--- src/rtl/pulse_pkg.sv ---
// pulse_pkg: shared types and helpers for the pulse_window_capture slice.
//   state_t    : capture FSM state encoding
//   DROP_W     : width of the saturating dropped-trigger counter
//   CALC_W     : working width for the clamped subtract helper
//   clamp_sub  : a - b evaluated one bit wider than the operands, negative -> 0
package pulse_pkg;

  typedef enum logic [1:0] {
    IDLE    = 2'd0,
    CAPTURE = 2'd1,
    HOLDOFF = 2'd2
  } state_t;

  localparam int DROP_W = 8;
  localparam int CALC_W = 32;

  // The extra top bit of the difference is the borrow; a borrow means the
  // peak sat below the pedestal, which is reported as zero height.
  function automatic logic [CALC_W-1:0] clamp_sub(input logic [CALC_W-1:0] a,
                                                  input logic [CALC_W-1:0] b);
    logic [CALC_W:0] diff;
    diff = {1'b0, a} - {1'b0, b};
    return diff[CALC_W] ? '0 : diff[CALC_W-1:0];
  endfunction

endpackage

--- src/rtl/pedestal_avg.sv ---
// pedestal_avg: running mean of the last 2^LOG2 samples taken while en=1.
//   clk      in  sample clock
//   reset_n  in  synchronous active-low reset, clears history and sum
//   en       in  accept 'sample' into the history this cycle
//   sample   in  DATA_W ADC sample
//   pedestal out DATA_W running sum >> LOG2 (truncated)
// Only instantiated when PULSE_PED_AVG_EN is defined.
module pedestal_avg #(
  parameter int DATA_W = 14,
  parameter int LOG2   = 2
) (
  input  logic              clk,
  input  logic              reset_n,
  input  logic              en,
  input  logic [DATA_W-1:0] sample,
  output logic [DATA_W-1:0] pedestal
);

  localparam int DEPTH = 1 << LOG2;
  localparam int SUM_W = DATA_W + LOG2;

  logic [DATA_W-1:0] hist [DEPTH];
  logic [SUM_W-1:0]  sum;

  // The sum is maintained incrementally: add the newcomer, drop the sample
  // falling off the end of the history.
  always_ff @(posedge clk) begin
    if (!reset_n) begin
      for (int i = 0; i < DEPTH; i++) hist[i] <= '0;
      sum <= '0;
    end else if (en) begin
      hist[0] <= sample;
      for (int i = 1; i < DEPTH; i++) hist[i] <= hist[i-1];
      sum <= sum + SUM_W'(sample) - SUM_W'(hist[DEPTH-1]);
    end
  end

  assign pedestal = DATA_W'(sum >> LOG2);

endmodule

--- src/rtl/pulse_window_capture.sv ---
// pulse_window_capture: trigger-gated sample window plus pulse-height measure.
//   clk           in   sample clock
//   reset_n       in   synchronous active-low reset
//   trigger       in   start request (level or pulse)
//   signal        in   DATA_W ADC sample
//   window_data   out  DATA_W windowed sample, 0 outside the window
//   window_valid  out  high while window_data carries a window sample
//   sample_idx    out  IDX_W index of the sample on window_data
//   pulse_height  out  DATA_W peak - pedestal clamped at 0, held
//   peak_idx      out  IDX_W index of the first maximum in the peak region
//   height_valid  out  one-cycle strobe when pulse_height/peak_idx update
//   busy          out  high in CAPTURE or HOLDOFF
//   dropped       out  8-bit saturating count of triggers seen while busy
// Build option: PULSE_PED_AVG_EN selects an averaged pedestal (mean of the
// last 2^PED_AVG_LOG2 idle samples); otherwise the pedestal is the last idle
// sample before the trigger.
//
// state   | meaning
// IDLE    | pedestal follows signal, waiting for trigger
// CAPTURE | streaming window samples, peak search over leading PEAK_LEN
// HOLDOFF | HOLDOFF_LEN dead cycles before re-arming
module pulse_window_capture
  import pulse_pkg::*;
#(
  parameter  int DATA_W       = 14,
  parameter  int WINDOW_LEN   = 500,
  parameter  int PEAK_LEN     = 31,
  parameter  int HOLDOFF_LEN  = 0,
  parameter  int PED_AVG_LOG2 = 2,
  localparam int IDX_W        = $clog2(WINDOW_LEN)
) (
  input  logic              clk,
  input  logic              reset_n,
  input  logic              trigger,
  input  logic [DATA_W-1:0] signal,
  output logic [DATA_W-1:0] window_data,
  output logic              window_valid,
  output logic [IDX_W-1:0]  sample_idx,
  output logic [DATA_W-1:0] pulse_height,
  output logic [IDX_W-1:0]  peak_idx,
  output logic              height_valid,
  output logic              busy,
  output logic [DROP_W-1:0] dropped
);

  localparam int HOLD_W = (HOLDOFF_LEN > 1) ? $clog2(HOLDOFF_LEN) : 1;
  localparam logic [IDX_W-1:0]  LAST_IDX  = IDX_W'(WINDOW_LEN - 1);
  localparam logic [IDX_W-1:0]  PEAK_LAST = IDX_W'(PEAK_LEN - 1);
  localparam logic [HOLD_W-1:0] HOLD_LOAD = HOLD_W'((HOLDOFF_LEN > 0) ? HOLDOFF_LEN - 1 : 0);

  if (WINDOW_LEN < 2 || PEAK_LEN < 1 || PEAK_LEN > WINDOW_LEN ||
      HOLDOFF_LEN < 0 || PED_AVG_LOG2 < 0 || PED_AVG_LOG2 > 16) begin : g_bad_param
    $error("pulse_window_capture: illegal parameter combination");
  end

  state_t            state, state_next;
  logic              start, peak_done, win_end, drop_inc, ped_en;
  logic [DATA_W-1:0] peak, pedestal;
  logic [IDX_W-1:0]  peak_run_idx;
  logic [HOLD_W-1:0] hold_cnt;

  always_ff @(posedge clk) begin
    if (!reset_n) state <= IDLE;
    else          state <= state_next;
  end

  always_comb begin
    state_next = state;
    start      = 1'b0;
    peak_done  = 1'b0;
    win_end    = 1'b0;
    drop_inc   = 1'b0;
    ped_en     = 1'b0;
    case (state)
      IDLE: begin
        // The trigger sample belongs to the window, so it never reaches the pedestal.
        if (trigger) begin
          start      = 1'b1;
          state_next = CAPTURE;
        end else begin
          ped_en = 1'b1;
        end
      end
      CAPTURE: begin
        drop_inc  = trigger;
        peak_done = (sample_idx == PEAK_LAST);
        if (sample_idx == LAST_IDX) begin
          win_end    = 1'b1;
          state_next = (HOLDOFF_LEN > 0) ? HOLDOFF : IDLE;
        end
      end
      HOLDOFF: begin
        drop_inc = trigger;
        if (hold_cnt == '0) state_next = IDLE;
      end
      default: state_next = IDLE;
    endcase
  end

  assign busy = (state != IDLE);

  always_ff @(posedge clk) begin
    if (!reset_n) begin
      window_data  <= '0;
      window_valid <= 1'b0;
      sample_idx   <= '0;
      pulse_height <= '0;
      peak_idx     <= '0;
      height_valid <= 1'b0;
      dropped      <= '0;
      peak         <= '0;
      peak_run_idx <= '0;
      hold_cnt     <= '0;
    end else begin
      height_valid <= 1'b0;
      if (drop_inc && dropped != '1) dropped <= dropped + 1'b1;

      if (start) begin
        window_data  <= signal;
        window_valid <= 1'b1;
        sample_idx   <= '0;
        peak         <= signal;
        peak_run_idx <= '0;
      end else if (win_end) begin
        window_data  <= '0;
        window_valid <= 1'b0;
        sample_idx   <= '0;
      end else if (state == CAPTURE) begin
        window_data <= signal;
        sample_idx  <= sample_idx + 1'b1;
        // Incoming sample index is sample_idx+1; strict '>' keeps the earliest maximum.
        if (signal > peak && int'(sample_idx) < PEAK_LEN - 1) begin
          peak         <= signal;
          peak_run_idx <= sample_idx + 1'b1;
        end
      end

      if (peak_done) begin
        pulse_height <= DATA_W'(clamp_sub(CALC_W'(peak), CALC_W'(pedestal)));
        peak_idx     <= peak_run_idx;
        height_valid <= 1'b1;
      end

      if (win_end)                              hold_cnt <= HOLD_LOAD;
      else if (state == HOLDOFF && hold_cnt != '0) hold_cnt <= hold_cnt - 1'b1;
    end
  end

`ifdef PULSE_PED_AVG_EN
  pedestal_avg #(
    .DATA_W (DATA_W),
    .LOG2   (PED_AVG_LOG2)
  ) u_pedestal_avg (
    .clk      (clk),
    .reset_n  (reset_n),
    .en       (ped_en),
    .sample   (signal),
    .pedestal (pedestal)
  );
`else
  always_ff @(posedge clk) begin
    if (!reset_n)    pedestal <= '0;
    else if (ped_en) pedestal <= signal;
  end
`endif

endmodule

--- config.mk ---
export PLATFORM = ihp-sg13g2
export DESIGN_NAME = pulse_window_capture
export DESIGN_NICKNAME = d
export VERILOG_FILES = /design/src/rtl/pulse_pkg.sv /design/src/rtl/pedestal_avg.sv /design/src/rtl/pulse_window_capture.sv
export SDC_FILE = /design/constraint.sdc
export NUM_CORES = 1
export LEC_CHECK = 0
export ABC_CLOCK_PERIOD_IN_PS = 2820
export BUFFER_PORTS_ARGS = -buffer_cell sg13g2_buf_1
export CAP_MARGIN = 10
export CORE_MARGIN = 20
export CORE_UTILIZATION = 40
export DETAILED_ROUTE_END_ITERATION = 12
export PLACE_DENSITY = 0.66
export SLEW_MARGIN = 40
export SYNTH_ARGS = -nofsm -noshare
export SYNTH_HDL_FRONTEND = slang
export SYNTH_SLANG_ARGS = --single-unit
export TNS_END_PERCENT = 1
--- constraint.sdc ---
create_clock -name clk -period 2.82 [get_ports clk]
set_input_delay 0.141 -clock clk [delete_from_list [all_inputs] [get_ports clk]]
set_output_delay 0.141 -clock clk [all_outputs]
set_load 0.005 [all_outputs]
--- ihp-sg13g2_excerpts/config.mk ---
# Excerpt of ihp-sg13g2/config.mk
# A value set with ?= is a default, which the design's own settings replace.
export DONT_USE_CELLS += \
sg13g2_lgcp_1 \
sg13g2_sighold \
sg13g2_slgcp_1 \
sg13g2_dfrbp_2
export CORE_MARGIN ?= 17.5
export PLACE_DENSITY ?= 0.65
export MIN_ROUTING_LAYER    ?= Metal2
export MAX_ROUTING_LAYER    ?= Metal5
--- ihp-sg13g2_excerpts/tech.lef ---
# Excerpt of ihp-sg13g2/lef/sg13g2_tech.lef
LAYER Metal1
  TYPE ROUTING ;
  DIRECTION HORIZONTAL ;
  PITCH 0.42 ;
  WIDTH 0.16 ;
END Metal1
LAYER Metal2
  TYPE ROUTING ;
  DIRECTION VERTICAL ;
  PITCH 0.48 ;
  WIDTH 0.20 ;
END Metal2
LAYER Metal3
  TYPE ROUTING ;
  DIRECTION HORIZONTAL ;
  PITCH 0.42 ;
  WIDTH 0.20 ;
END Metal3
LAYER Metal4
  TYPE ROUTING ;
  DIRECTION VERTICAL ;
  PITCH 0.48 ;
  WIDTH 0.20 ;
END Metal4
LAYER Metal5
  TYPE ROUTING ;
  DIRECTION HORIZONTAL ;
  PITCH 0.42 ;
  WIDTH 0.20 ;
END Metal5
# Excerpt of ihp-sg13g2/lef/sg13g2_stdcell.lef
SITE CoreSite
  CLASS CORE ;
  SIZE 0.48 BY 3.78 ;
END CoreSite
--- ihp-sg13g2_excerpts/setRC.tcl ---
# Excerpt of ihp-sg13g2/setRC.tcl
# kohm/um and pF/um, for estimates until the routed wires are extracted.
set_layer_rc -layer Metal2 -resistance 2.53519E-03 -capacitance 1.69121E-04
set_layer_rc -layer Metal3 -resistance 1.54329E-03 -capacitance 1.82832E-04
set_layer_rc -layer Metal4 -resistance 6.31424E-04 -capacitance 1.66454E-04
set_layer_rc -layer Metal5 -resistance 6.84051E-04 -capacitance 8.57431E-05
set_wire_rc -signal -resistance 2.07259E-03 -capacitance 1.73072E-04
set_wire_rc -clock -resistance 2.48603E-03 -capacitance 1.44812E-04
--- ihp-sg13g2_excerpts/cells.lib ---
/* Parts of the Liberty data used for synthesis and timing (excerpt, values as in the source). It
   holds, for a selection of cell families, the type with the most total area after synthesis of the
   first run. It also covers part of the worst setup path after layout of the first run. Delay
   tables are given for some arcs of that path. Other cells, attributes and tables are omitted. */
/* ihp-sg13g2/lib/sg13g2_stdcell_typ_1p20V_25C.lib */
library (sg13g2_stdcell_typ_1p20V_25C) {
  delay_model : table_lookup;
  capacitive_load_unit (1,pf);
  leakage_power_unit : "1pW";
  time_unit : "1ns";
  voltage_unit : "1V";
  nom_temperature : 25;
  nom_voltage : 1.2;
  operating_conditions (sg13g2_stdcell_typ_1p20V_25C) {
    process : 1;
    temperature : 25;
    voltage : 1.2;
  }
  lu_table_template (TIMING_DELAY_7x7ds1) {
    variable_1 : input_net_transition;
    variable_2 : total_output_net_capacitance;
  }
  cell (sg13g2_dfrbpq_1) {
    area : 48.9888;
    cell_leakage_power : 510.516;
    pin (Q) {
      direction : "output";
      function : "IQ";
    }
    pin (CLK) {
      direction : "input";
      capacitance : 0.00276968;
    }
    pin (D) {
      direction : "input";
      capacitance : 0.00141962;
    }
    pin (RESET_B) {
      direction : "input";
      capacitance : 0.00508666;
    }
    ff (IQ,IQN) {
      clear : "RESET_B'";
      clocked_on : "CLK";
      next_state : "D";
    }
  }
  cell (sg13g2_nand2_1) {
    area : 7.2576;
    cell_leakage_power : 81.2456;
    pin (Y) {
      direction : "output";
      function : "!(A*B)";
    }
    pin (A) {
      direction : "input";
      capacitance : 0.00288593;
    }
    pin (B) {
      direction : "input";
      capacitance : 0.00297812;
    }
  }
  cell (sg13g2_o21ai_1) {
    area : 9.072;
    cell_leakage_power : 126.64;
    pin (Y) {
      direction : "output";
      function : "!((A1+A2)*B1)";
      timing () {
        related_pin : "A1";
        timing_sense : negative_unate;
        timing_type : combinational;
        cell_fall (TIMING_DELAY_7x7ds1) {
          index_1 ("0.0186, 0.0966, 0.174, 0.3294, 0.6408, 1.263, 2.5074");
          index_2 ("0.001, 0.0234, 0.039, 0.0648, 0.108, 0.18, 0.3");
          values ( \
            "0.0463427, 0.141384, 0.206096, 0.312835, 0.491527, 0.788969, 1.28459", \
            "0.0732122, 0.176555, 0.241735, 0.348663, 0.527427, 0.824863, 1.32033", \
            "0.089886, 0.206298, 0.274053, 0.382101, 0.560917, 0.858647, 1.35448", \
            "0.11147, 0.254549, 0.329951, 0.444608, 0.626838, 0.925009, 1.42063", \
            "0.137592, 0.328458, 0.419869, 0.550991, 0.749079, 1.05726, 1.55546", \
            "0.166737, 0.433131, 0.552685, 0.716619, 0.949946, 1.29328, 1.81636", \
            "0.199399, 0.565233, 0.732938, 0.954609, 1.25187, 1.66783, 2.264" \
          );
        }
      }
    }
    pin (A1) {
      direction : "input";
      capacitance : 0.00337155;
    }
    pin (A2) {
      direction : "input";
      capacitance : 0.0033406;
    }
    pin (B1) {
      direction : "input";
      capacitance : 0.00320963;
    }
  }
  cell (sg13g2_or2_1) {
    area : 9.072;
    pin (X) {
      direction : "output";
      function : "(A+B)";
      timing () {
        related_pin : "B";
        timing_sense : positive_unate;
        timing_type : combinational;
        cell_fall (TIMING_DELAY_7x7ds1) {
          index_1 ("0.0186, 0.0966, 0.174, 0.3294, 0.6408, 1.263, 2.5074");
          index_2 ("0.001, 0.0234, 0.039, 0.0648, 0.108, 0.18, 0.3");
          values ( \
            "0.0860163, 0.150795, 0.186651, 0.244755, 0.340859, 0.500857, 0.767174", \
            "0.117977, 0.183621, 0.219802, 0.277703, 0.373874, 0.533891, 0.800031", \
            "0.140645, 0.207804, 0.244218, 0.302437, 0.398807, 0.558768, 0.825166", \
            "0.173712, 0.24389, 0.280525, 0.338969, 0.435678, 0.595908, 0.862273", \
            "0.219241, 0.296161, 0.333912, 0.39195, 0.488291, 0.648049, 0.914875", \
            "0.278542, 0.368128, 0.406942, 0.465618, 0.561354, 0.720658, 0.987016", \
            "0.355177, 0.464747, 0.507278, 0.568846, 0.667107, 0.827075, 1.09223" \
          );
        }
      }
    }
    pin (A) {
      direction : "input";
      capacitance : 0.00246875;
    }
    pin (B) {
      direction : "input";
      capacitance : 0.00229712;
    }
  }
  cell (sg13g2_xnor2_1) {
    area : 14.5152;
    cell_leakage_power : 194.767;
    pin (Y) {
      direction : "output";
      function : "!(A^B)";
    }
    pin (A) {
      direction : "input";
      capacitance : 0.00562179;
    }
    pin (B) {
      direction : "input";
      capacitance : 0.00508831;
    }
  }
}
# == Cells and area after synthesis of the first run, for the excerpt's cell types ==
# synth_cell_usage
lib_cell,count,area_um2
dfrbpq_1,94,4604.9
o21ai_1,49,444.5
nand2_1,58,420.9
xnor2_1,28,406.4
or2_1,7,63.5
types not in the excerpt (27),323,3089.3
total,559,9029.6

# == Cell delays on the worst setup path of the routed design of the first run ==
# With extracted wires. A load is pins plus wire; the timer also models wire resistance, so a delay can differ from the table's value at that load.
# layout_launch
path_type,reg2reg
launch_clock_arrival_ns,0.2926
# layout_path_arcs
lib_cell,arc,edges,wire_delay_in_ns,in_slew_ns,load_cap_pF,cell_delay_ns,out_arrival_ns
dfrbpq_1,CLK -> Q,rise -> rise,0.0000,0.0286,0.0282,0.2395,0.5320
nor2b_1,B_N -> Y,rise -> rise,0.0002,0.1199,0.0051,0.1362,0.6684
o21ai_1,A1 -> Y,rise -> fall,0.0000,0.0746,0.0114,0.1123,0.7808
nor4_1,A -> Y,fall -> rise,0.0001,0.0862,0.0090,0.2334,1.0142
nand3_1,A -> Y,rise -> fall,0.0001,0.2116,0.0067,0.1358,1.1501
a221oi_1,B2 -> Y,fall -> rise,0.0001,0.1056,0.0181,0.2928,1.4430
o21ai_1,A1 -> Y,rise -> fall,0.0004,0.2833,0.0431,0.3307,1.7741
buf_1,A -> X,fall -> fall,0.0002,0.2805,0.0322,0.2044,1.9788
or2_1,B -> X,fall -> fall,0.0002,0.1076,0.0044,0.1312,2.1103
a21oi_1,A2 -> Y,fall -> rise,0.0000,0.0330,0.0056,0.0874,2.1977
# layout_path_end
arrival_ns,2.1978
required_ns,2.9786
path_slack_ns,0.7809

==> out/qor.csv, run 1 <==
stage,metric,value,unit
die,full die area,0.0362,sq mm
flow_run,Max Cap Viol,0,
critical_path,FF-to-FF End,peak[13]$_SDFFE_PN0P_,
timing,fin crit period,2.04,ns
routing,TritonRoute pass-1 iters,4,
routing,DR WL/cell,23.2,um
routing,Remaining DRCs,0,
cts,Post-CTS Resized,0,
yosys,#FFs+latches synth,94,
timing,Rel. slew slack,0.820,
placement,Area after DPL,0.0101,sq mm
grt,largest net degree at the start of global routing,17,
critical_path,r2r setup slk,0.78,ns
run_status,status,"complete, but fails checks",
layout,most frequent cells in the layout,"buf_1, dfrbpq_1, tiehi, nand2_1, o21ai_1",
critical_path,crit path cell chain,"nor2b_1, o21ai_1, nor4_1, nand3_1, a221oi_1, o21ai_1, buf_1, or2_1, a21oi_1",
cts,clock-pin slew on the worst setup and hold paths,0.03,ns
timing,unrepaired setup endpoints after global routing,no,
grt,vias in the first global route,4342,
timing,Worst Max-Slew Pin Slew,0.452,ns
cts,Num Clock Sinks,94,
critical_path,"slowest stage delay, CP",0.33,ns
die,Die Span Y,190,um
cts,worst skew pair latency,0.29,ns
critical_path,worst-case reg-to-reg path depth,9,
critical_path,crit path DAT,2.20,ns
critical_path,CP max stage cell,o21ai_1,
critical_path,CP Depth,9,
die,Rows,39,
grt,gr ovfl total,0,
timing,Max Fclk,490,MHz
critical_path,crit-path max FO,8,
grt,total track usage,0.0659,
placement,gp weighted congestion,0.517,
routing,post-DR vias/cell,5.57,
layout,"leading cell type in the layout, fill and taps excluded",buf_1,
cts,cts-stage hold buffer count,0,
yosys,Syn Area/Cell,16.2,sq um
layout,# nets final,751,
cts,CTS max path bufs,2,
critical_path,CP Launch Type,register,
placement,number of buffers added on ports,73,
critical_path,Crit. Startpoint,peak[5]$_SDFFE_PN0P_,
cts,postcts setup bufs,0,
cts,CTS tree,built,
critical_path,crit path to,peak[13]$_SDFFE_PN0P_,
routing,DR vias,4091,
timing,final hold slack,0.0759,ns
power_and_ir_drop,leakage,749,nW
yosys,Mapped Cells,559,
power_and_ir_drop,Power Density,318,mW/mm^2
critical_path,Buf/Inv on CP,1,
routing,WL final,17.1,mm
grt,first-pass GRT wire length,27.7,mm
critical_path,"CP delay by family, top",compound AO/OA/AOI/OAI gates,
grt,antenna violations before repair,0,
timing,endpoints failing setup,0,
yosys,Synth warnings,1,
critical_path,worst path required time,2.98,ns
timing,max-fanout violation count,1,
critical_path,endpoint class of the critical path,register,
routing,drt initial violations,196,
die,core area,0.0221,sq mm
timing,Slew Limit Fails,0,
layout,cell area after layout,0.0108,sq mm
cts,CTS root buf,buf_8,
timing,setup TNS,0,ns
die,Die W,190,um
cts,TritonCTS Buffers,17,
die,n_taps,0,
run_status,failing checks,fanout limit,
placement,placed cells,715,
timing,clk_skew,0.00352,ns
power_and_ir_drop,peak supply drop,6.51,mV
timing,"Hold Vio Cnt, Final",0,
layout,Finished Layout Cells,734,
placement,DP HPWL,13.6,mm
yosys,Yosys cell types,32,
timing,Final Cycle Share,0.723,
cts,H-tree depth,4,
critical_path,worst r2r src,peak[5]$_SDFFE_PN0P_,
critical_path,Worst path most repeated cell,o21ai_1,
routing,Post-DRT Antenna Nets,0,
min_path,HP Class,input port to register,
critical_path,Crit Path Class,register to register,
yosys,sequential-to-total area share from yosys stat,0.510,
layout,area grow syn2layout,19.8,%
layout,layout cell share with drive strength beyond 1,0.0286,
die,I/O pin cnt,74,
die,initial cell density of the core,0.409,
yosys,Post-Syn Area,0.00903,sq mm
layout,ANT cells,0,
## per-layer routing
| metal | up-vias | wire (um) | global-route usage |
|---|---|---|---|
| Metal5 | - | 0 | 0 |
| Metal4 | 0 | 476 | 0.00334 |
| Metal3 | 82 | 7790 | 0.109 |
| Metal2 | 1811 | 8790 | 0.156 |
| Metal1 | 2198 | - | - |
## cell usage after synthesis
cell type  number  area (sq um)
dfrbpq_1       94          4600
nand2_1        58           421
o21ai_1        49           445
nor2_1         45           327
a21oi_1        34           308
inv_1          33           180
xnor2_1        28           406
and2_1         26           236
buf_1          25           181
nor2b_1        21           191
nand2b_1       19           172
nand3_1        19           172
a22oi_1        17           184
nor3_1         14           127
xor2_1         14           203
mux2_1         10           181
a221oi_1        8           116
nand4_1         7          76.2
or2_1           7          63.5
a21o_1          5          63.5
buf_2           5          45.4
nor4_1          4          43.5
and3_1          3          38.1
buf_4           3          43.5
buf_8           2          47.2
nor2b_2         2          25.4
or3_1           2          25.4
a21oi_2         1          14.5
buf_16          1          45.4
nand3b_1        1          12.7
nor4_2          1          21.8
tiehi           1          7.26
## layout make-up
type	count	area, sq um
timing repair buffer	99	719
sequential	94	4600
clock inverter	2	10.9
clock buffer	17	749
fill	1321	11300
inverter	33	180
multi-input combinational	395	3880
tie	94	682
## report_power, final
group / total (W) / internal [W] / switching (W)
sequential: 0.00190 / 0.00187 / 0.0000346
clock: 0.00125 / 0.000850 / 0.000399
combinational: 0.000294 / 0.000112 / 0.000182
## worst reg2reg max path, stage delays in order, from the launching register on
cell      delay, ns
dfrbpq_1       0.24
nor2b_1        0.14
o21ai_1        0.11
nor4_1         0.23
nand3_1        0.14
a221oi_1       0.29
o21ai_1        0.33
buf_1          0.20
or2_1          0.13
a21oi_1        0.09
## state kept, by name, summed over array words and instances, names as in the netlist
signal	cells
dropped	8
height_valid	1
peak	14
peak_idx	9
peak_run_idx	9
pedestal	14
pulse_height	14
sample_idx	9
state	1
window_data	14
window_valid	1
## per-stage QoR
stage,setup slack (ns),total power [W],utilization
finish,0.781,0.00345,0.490
global route,0.578,0.00356,0.490
CTS,0.810,0.00347,0.490
detailed placement,0.819,0.00221,0.456
global placement,0.953,0.00220,0.456
floorplan,1.36,0.00213,-
## logic make-up after synthesis
| kind of cell | count (synthesis) | synth area share |
|---|---|---|
| AOI/OAI and AO/OA | 114 | 0.125 |
| xor gates and xnor gates | 42 | 0.0675 |
| buffers and inverters | 69 | 0.0601 |
| DFF | 94 | 0.510 |
| muxes | 10 | 0.0201 |
| other | 1 | 0.000804 |
| and+or+nand+nor | 229 | 0.216 |
## worst min-delay path by stage
stage,from,endpoint,slack (ns),cells past startpoint
final,signal[0],peak[0]$_SDFFE_PN0P_,0.08,3
after global routing,signal[6],window_data[6]$_SDFFE_PN0P_,0.07,3
after detailed placement,peak_run_idx[6]$_SDFFE_PP0P_,peak_run_idx[6]$_SDFFE_PP0P_,0.27,1
after CTS,signal[6],window_data[6]$_SDFFE_PN0P_,0.06,3
after global placement,peak_run_idx[7]$_SDFFE_PP0P_,peak_run_idx[7]$_SDFFE_PP0P_,0.27,1
after floorplan,signal[0],peak[0]$_SDFFE_PN0P_,0.24,2
Note: power is estimated with default switching activity, not from simulation.
==> inputs of run 2 (changes only) <==
--- a/config.mk
+++ b/config.mk
@@ -5,7 +5,7 @@
 export SDC_FILE = /design/constraint.sdc
 export NUM_CORES = 1
 export LEC_CHECK = 0
-export ABC_CLOCK_PERIOD_IN_PS = 2820
+export ABC_CLOCK_PERIOD_IN_PS = 2100
 export BUFFER_PORTS_ARGS = -buffer_cell sg13g2_buf_1
 export CAP_MARGIN = 10
 export CORE_MARGIN = 20
==> constraint.sdc (replaced) <==
create_clock -name clk -period 2.1 [get_ports clk]
set_input_delay 0.105 -clock clk [delete_from_list [all_inputs] [get_ports clk]]
set_output_delay 0.105 -clock clk [all_outputs]
set_load 0.005 [all_outputs]
==> run 2 against run 1 <==
Routed wire length about the same. Largest cell class unchanged. Combinational power increased by 36%. Sequential power up 34%. The flow still finishes with violations (fanout limit). Highest routed layer unchanged. Hold slack got worse by 0.032 ns. Setup slack got worse by 0.51 ns.
==> out/qor.csv, run 2 (synthesis gave the netlist of run 1 again) <==
stage,metric,value,unit
timing,clk_skew,0.00603,ns
power_and_ir_drop,Design Power,0.00463,W
flow_run,Max Cap Viol,0,
grt,first-pass GRT wire length,27.2,mm
timing,unrepaired setup endpoints after global routing,no,
timing,final hold slack,0.0436,ns
placement,number of buffers added on ports,73,
grt,largest net degree at the start of global routing,17,
run_status,status,"complete, but fails checks",
placement,DP HPWL,13.7,mm
placement,worst slack at placement,0.227,ns
power_and_ir_drop,switching power total,0.000826,W
timing,Worst Max-Slew Pin Slew,0.337,ns
power_and_ir_drop,leakage,749,nW
critical_path,Crit Path Class,register to register,
timing,fin crit period,1.83,ns
die,Rows,39,
cts,H-tree depth,4,
min_path,HP Class,input port to register,
layout,"leading cell type in the layout, fill and taps excluded",buf_1,
cts,TritonCTS Buffers,17,
die,I/O pin cnt,74,
power_and_ir_drop,Internal,0.00380,W
cts,Num Clock Sinks,94,
grt,vias in the first global route,4275,
routing,DR vias,4070,
routing,drt initial violations,189,
critical_path,CP Launch Type,register,
die,initial cell density of the core,0.409,
grt,antenna violations before repair,0,
placement,gp weighted congestion,0.522,
layout,cell area after layout,0.0109,sq mm
critical_path,crit-path max FO,7,
layout,most frequent cells in the layout,"buf_1, dfrbpq_1, tiehi, nand2_1, o21ai_1",
die,Die W,190,um
power_and_ir_drop,Power Density,426,mW/mm^2
grt,total track usage,0.0650,
power_and_ir_drop,Sequential Power Share,0.551,
placement,Area after DPL,0.0101,sq mm
critical_path,crit path DAT,1.99,ns
layout,layout cell share with drive strength beyond 1,0.0298,
routing,Remaining DRCs,0,
grt,gr ovfl total,0,
layout,ANT cells,0,
cts,worst skew pair latency,0.30,ns
critical_path,endpoint class of the critical path,register,
run_status,failing checks,fanout limit,
power_and_ir_drop,peak supply drop,16.0,mV
die,full die area,0.0362,sq mm
cts,CTS tree,built,
layout,# nets final,755,
power_and_ir_drop,Clk pwr share,0.362,
routing,WL final,17.1,mm
cts,CTS max path bufs,2,
layout,area grow syn2layout,20.3,%
timing,max-fanout violation count,1,
timing,setup TNS,0,ns
power_and_ir_drop,switching fraction of total power,0.178,
die,core area,0.0221,sq mm
cts,clock-pin slew on the worst setup and hold paths,0.03,ns
timing,Rel. slew slack,0.866,
routing,post-DR vias/cell,5.51,
timing,Final Cycle Share,0.869,
timing,setup slack after layout,0.274,ns
routing,DR WL/cell,23.1,um
timing,Slew Limit Fails,0,
cts,CTS root buf,buf_8,
critical_path,worst path required time,2.26,ns
die,Die Span Y,190,um
power_and_ir_drop,Logic pwr share,0.087,
routing,Post-DRT Antenna Nets,0,
timing,endpoints failing setup,0,
routing,TritonRoute pass-1 iters,4,
timing,"Hold Vio Cnt, Final",0,
die,n_taps,0,
timing,Max Fclk,548,MHz
-- run 2: per-stage QoR --
stage                      util  cells
after CTS                 0.491    738
after detailed placement  0.457    719
after global placement    0.457    719
after floorplan               -    652
after global routing      0.492    738
final                     0.492    738
-- run 2: what timing repair did --
action | in CTS | in global routing
setup buffers | 0 | 0
resized for setup | 0 | 1
hold buffers | 0 | 0
endpoints found under the setup margin | 0 | 1
-- run 2: critical path, cell delays in order, from the launching register on --
cell      delay [ns]
dfrbpq_1        0.24
nor2b_1         0.13
o21ai_1         0.13
nor4_2          0.19
nand3_1         0.10
a221oi_1        0.26
o21ai_1         0.19
buf_1           0.17
buf_1           0.11
or2_1           0.11
a21oi_1         0.07
-- run 2: per-layer routing --
layer | routed length (um) | track usage | part of all wire | vias up
Metal1 | - | - | - | 2199
Metal2 | 8630 | 0.155 | 0.51 | 1795
Metal3 | 7980 | 0.108 | 0.47 | 76
Metal4 | 441 | 0.00210 | 0.026 | 0
Metal5 | 0 | 0 | 0 | -
-- run 2: area by class of cell --
cell class / instances / area (sq um)
fill: 1297 / 11200
timing repair buffer: 103 / 748
tie: 94 / 682
sequential: 94 / 4600
inverter: 33 / 180
clock buffer: 17 / 749
multi-input combinational: 395 / 3890
clock inverter: 2 / 10.9
-- run 2: worst paths after layout --
path                            slack (ns)                           end  cells after the start                          from
worst min-delay path                  0.04   window_data[6]$_SDFFE_PN0P_                      3                     signal[6]
worst max register to register        0.27         peak[12]$_SDFFE_PN0P_                     10          peak[5]$_SDFFE_PN0P_
worst min register to register        0.27  peak_run_idx[7]$_SDFFE_PP0P_                      1  peak_run_idx[7]$_SDFFE_PP0P_
worst max-delay path                  0.27         peak[12]$_SDFFE_PN0P_                     10          peak[5]$_SDFFE_PN0P_
-- run 2: power groups by stage --
| stage | logic [W] | clock network (W) | registers, W |
|---|---|---|---|
| 2_1_floorplan | 0.000311 | 0 | 0.00256 |
| 3_3_place_gp | 0.000391 | 0 | 0.00257 |
| 3_5_place_dp | 0.000399 | 0 | 0.00257 |
| 4_1_cts | 0.000401 | 0.00171 | 0.00255 |
| 5_1_grt | 0.000454 | 0.00177 | 0.00256 |
| 6_report | 0.000401 | 0.00168 | 0.00255 |
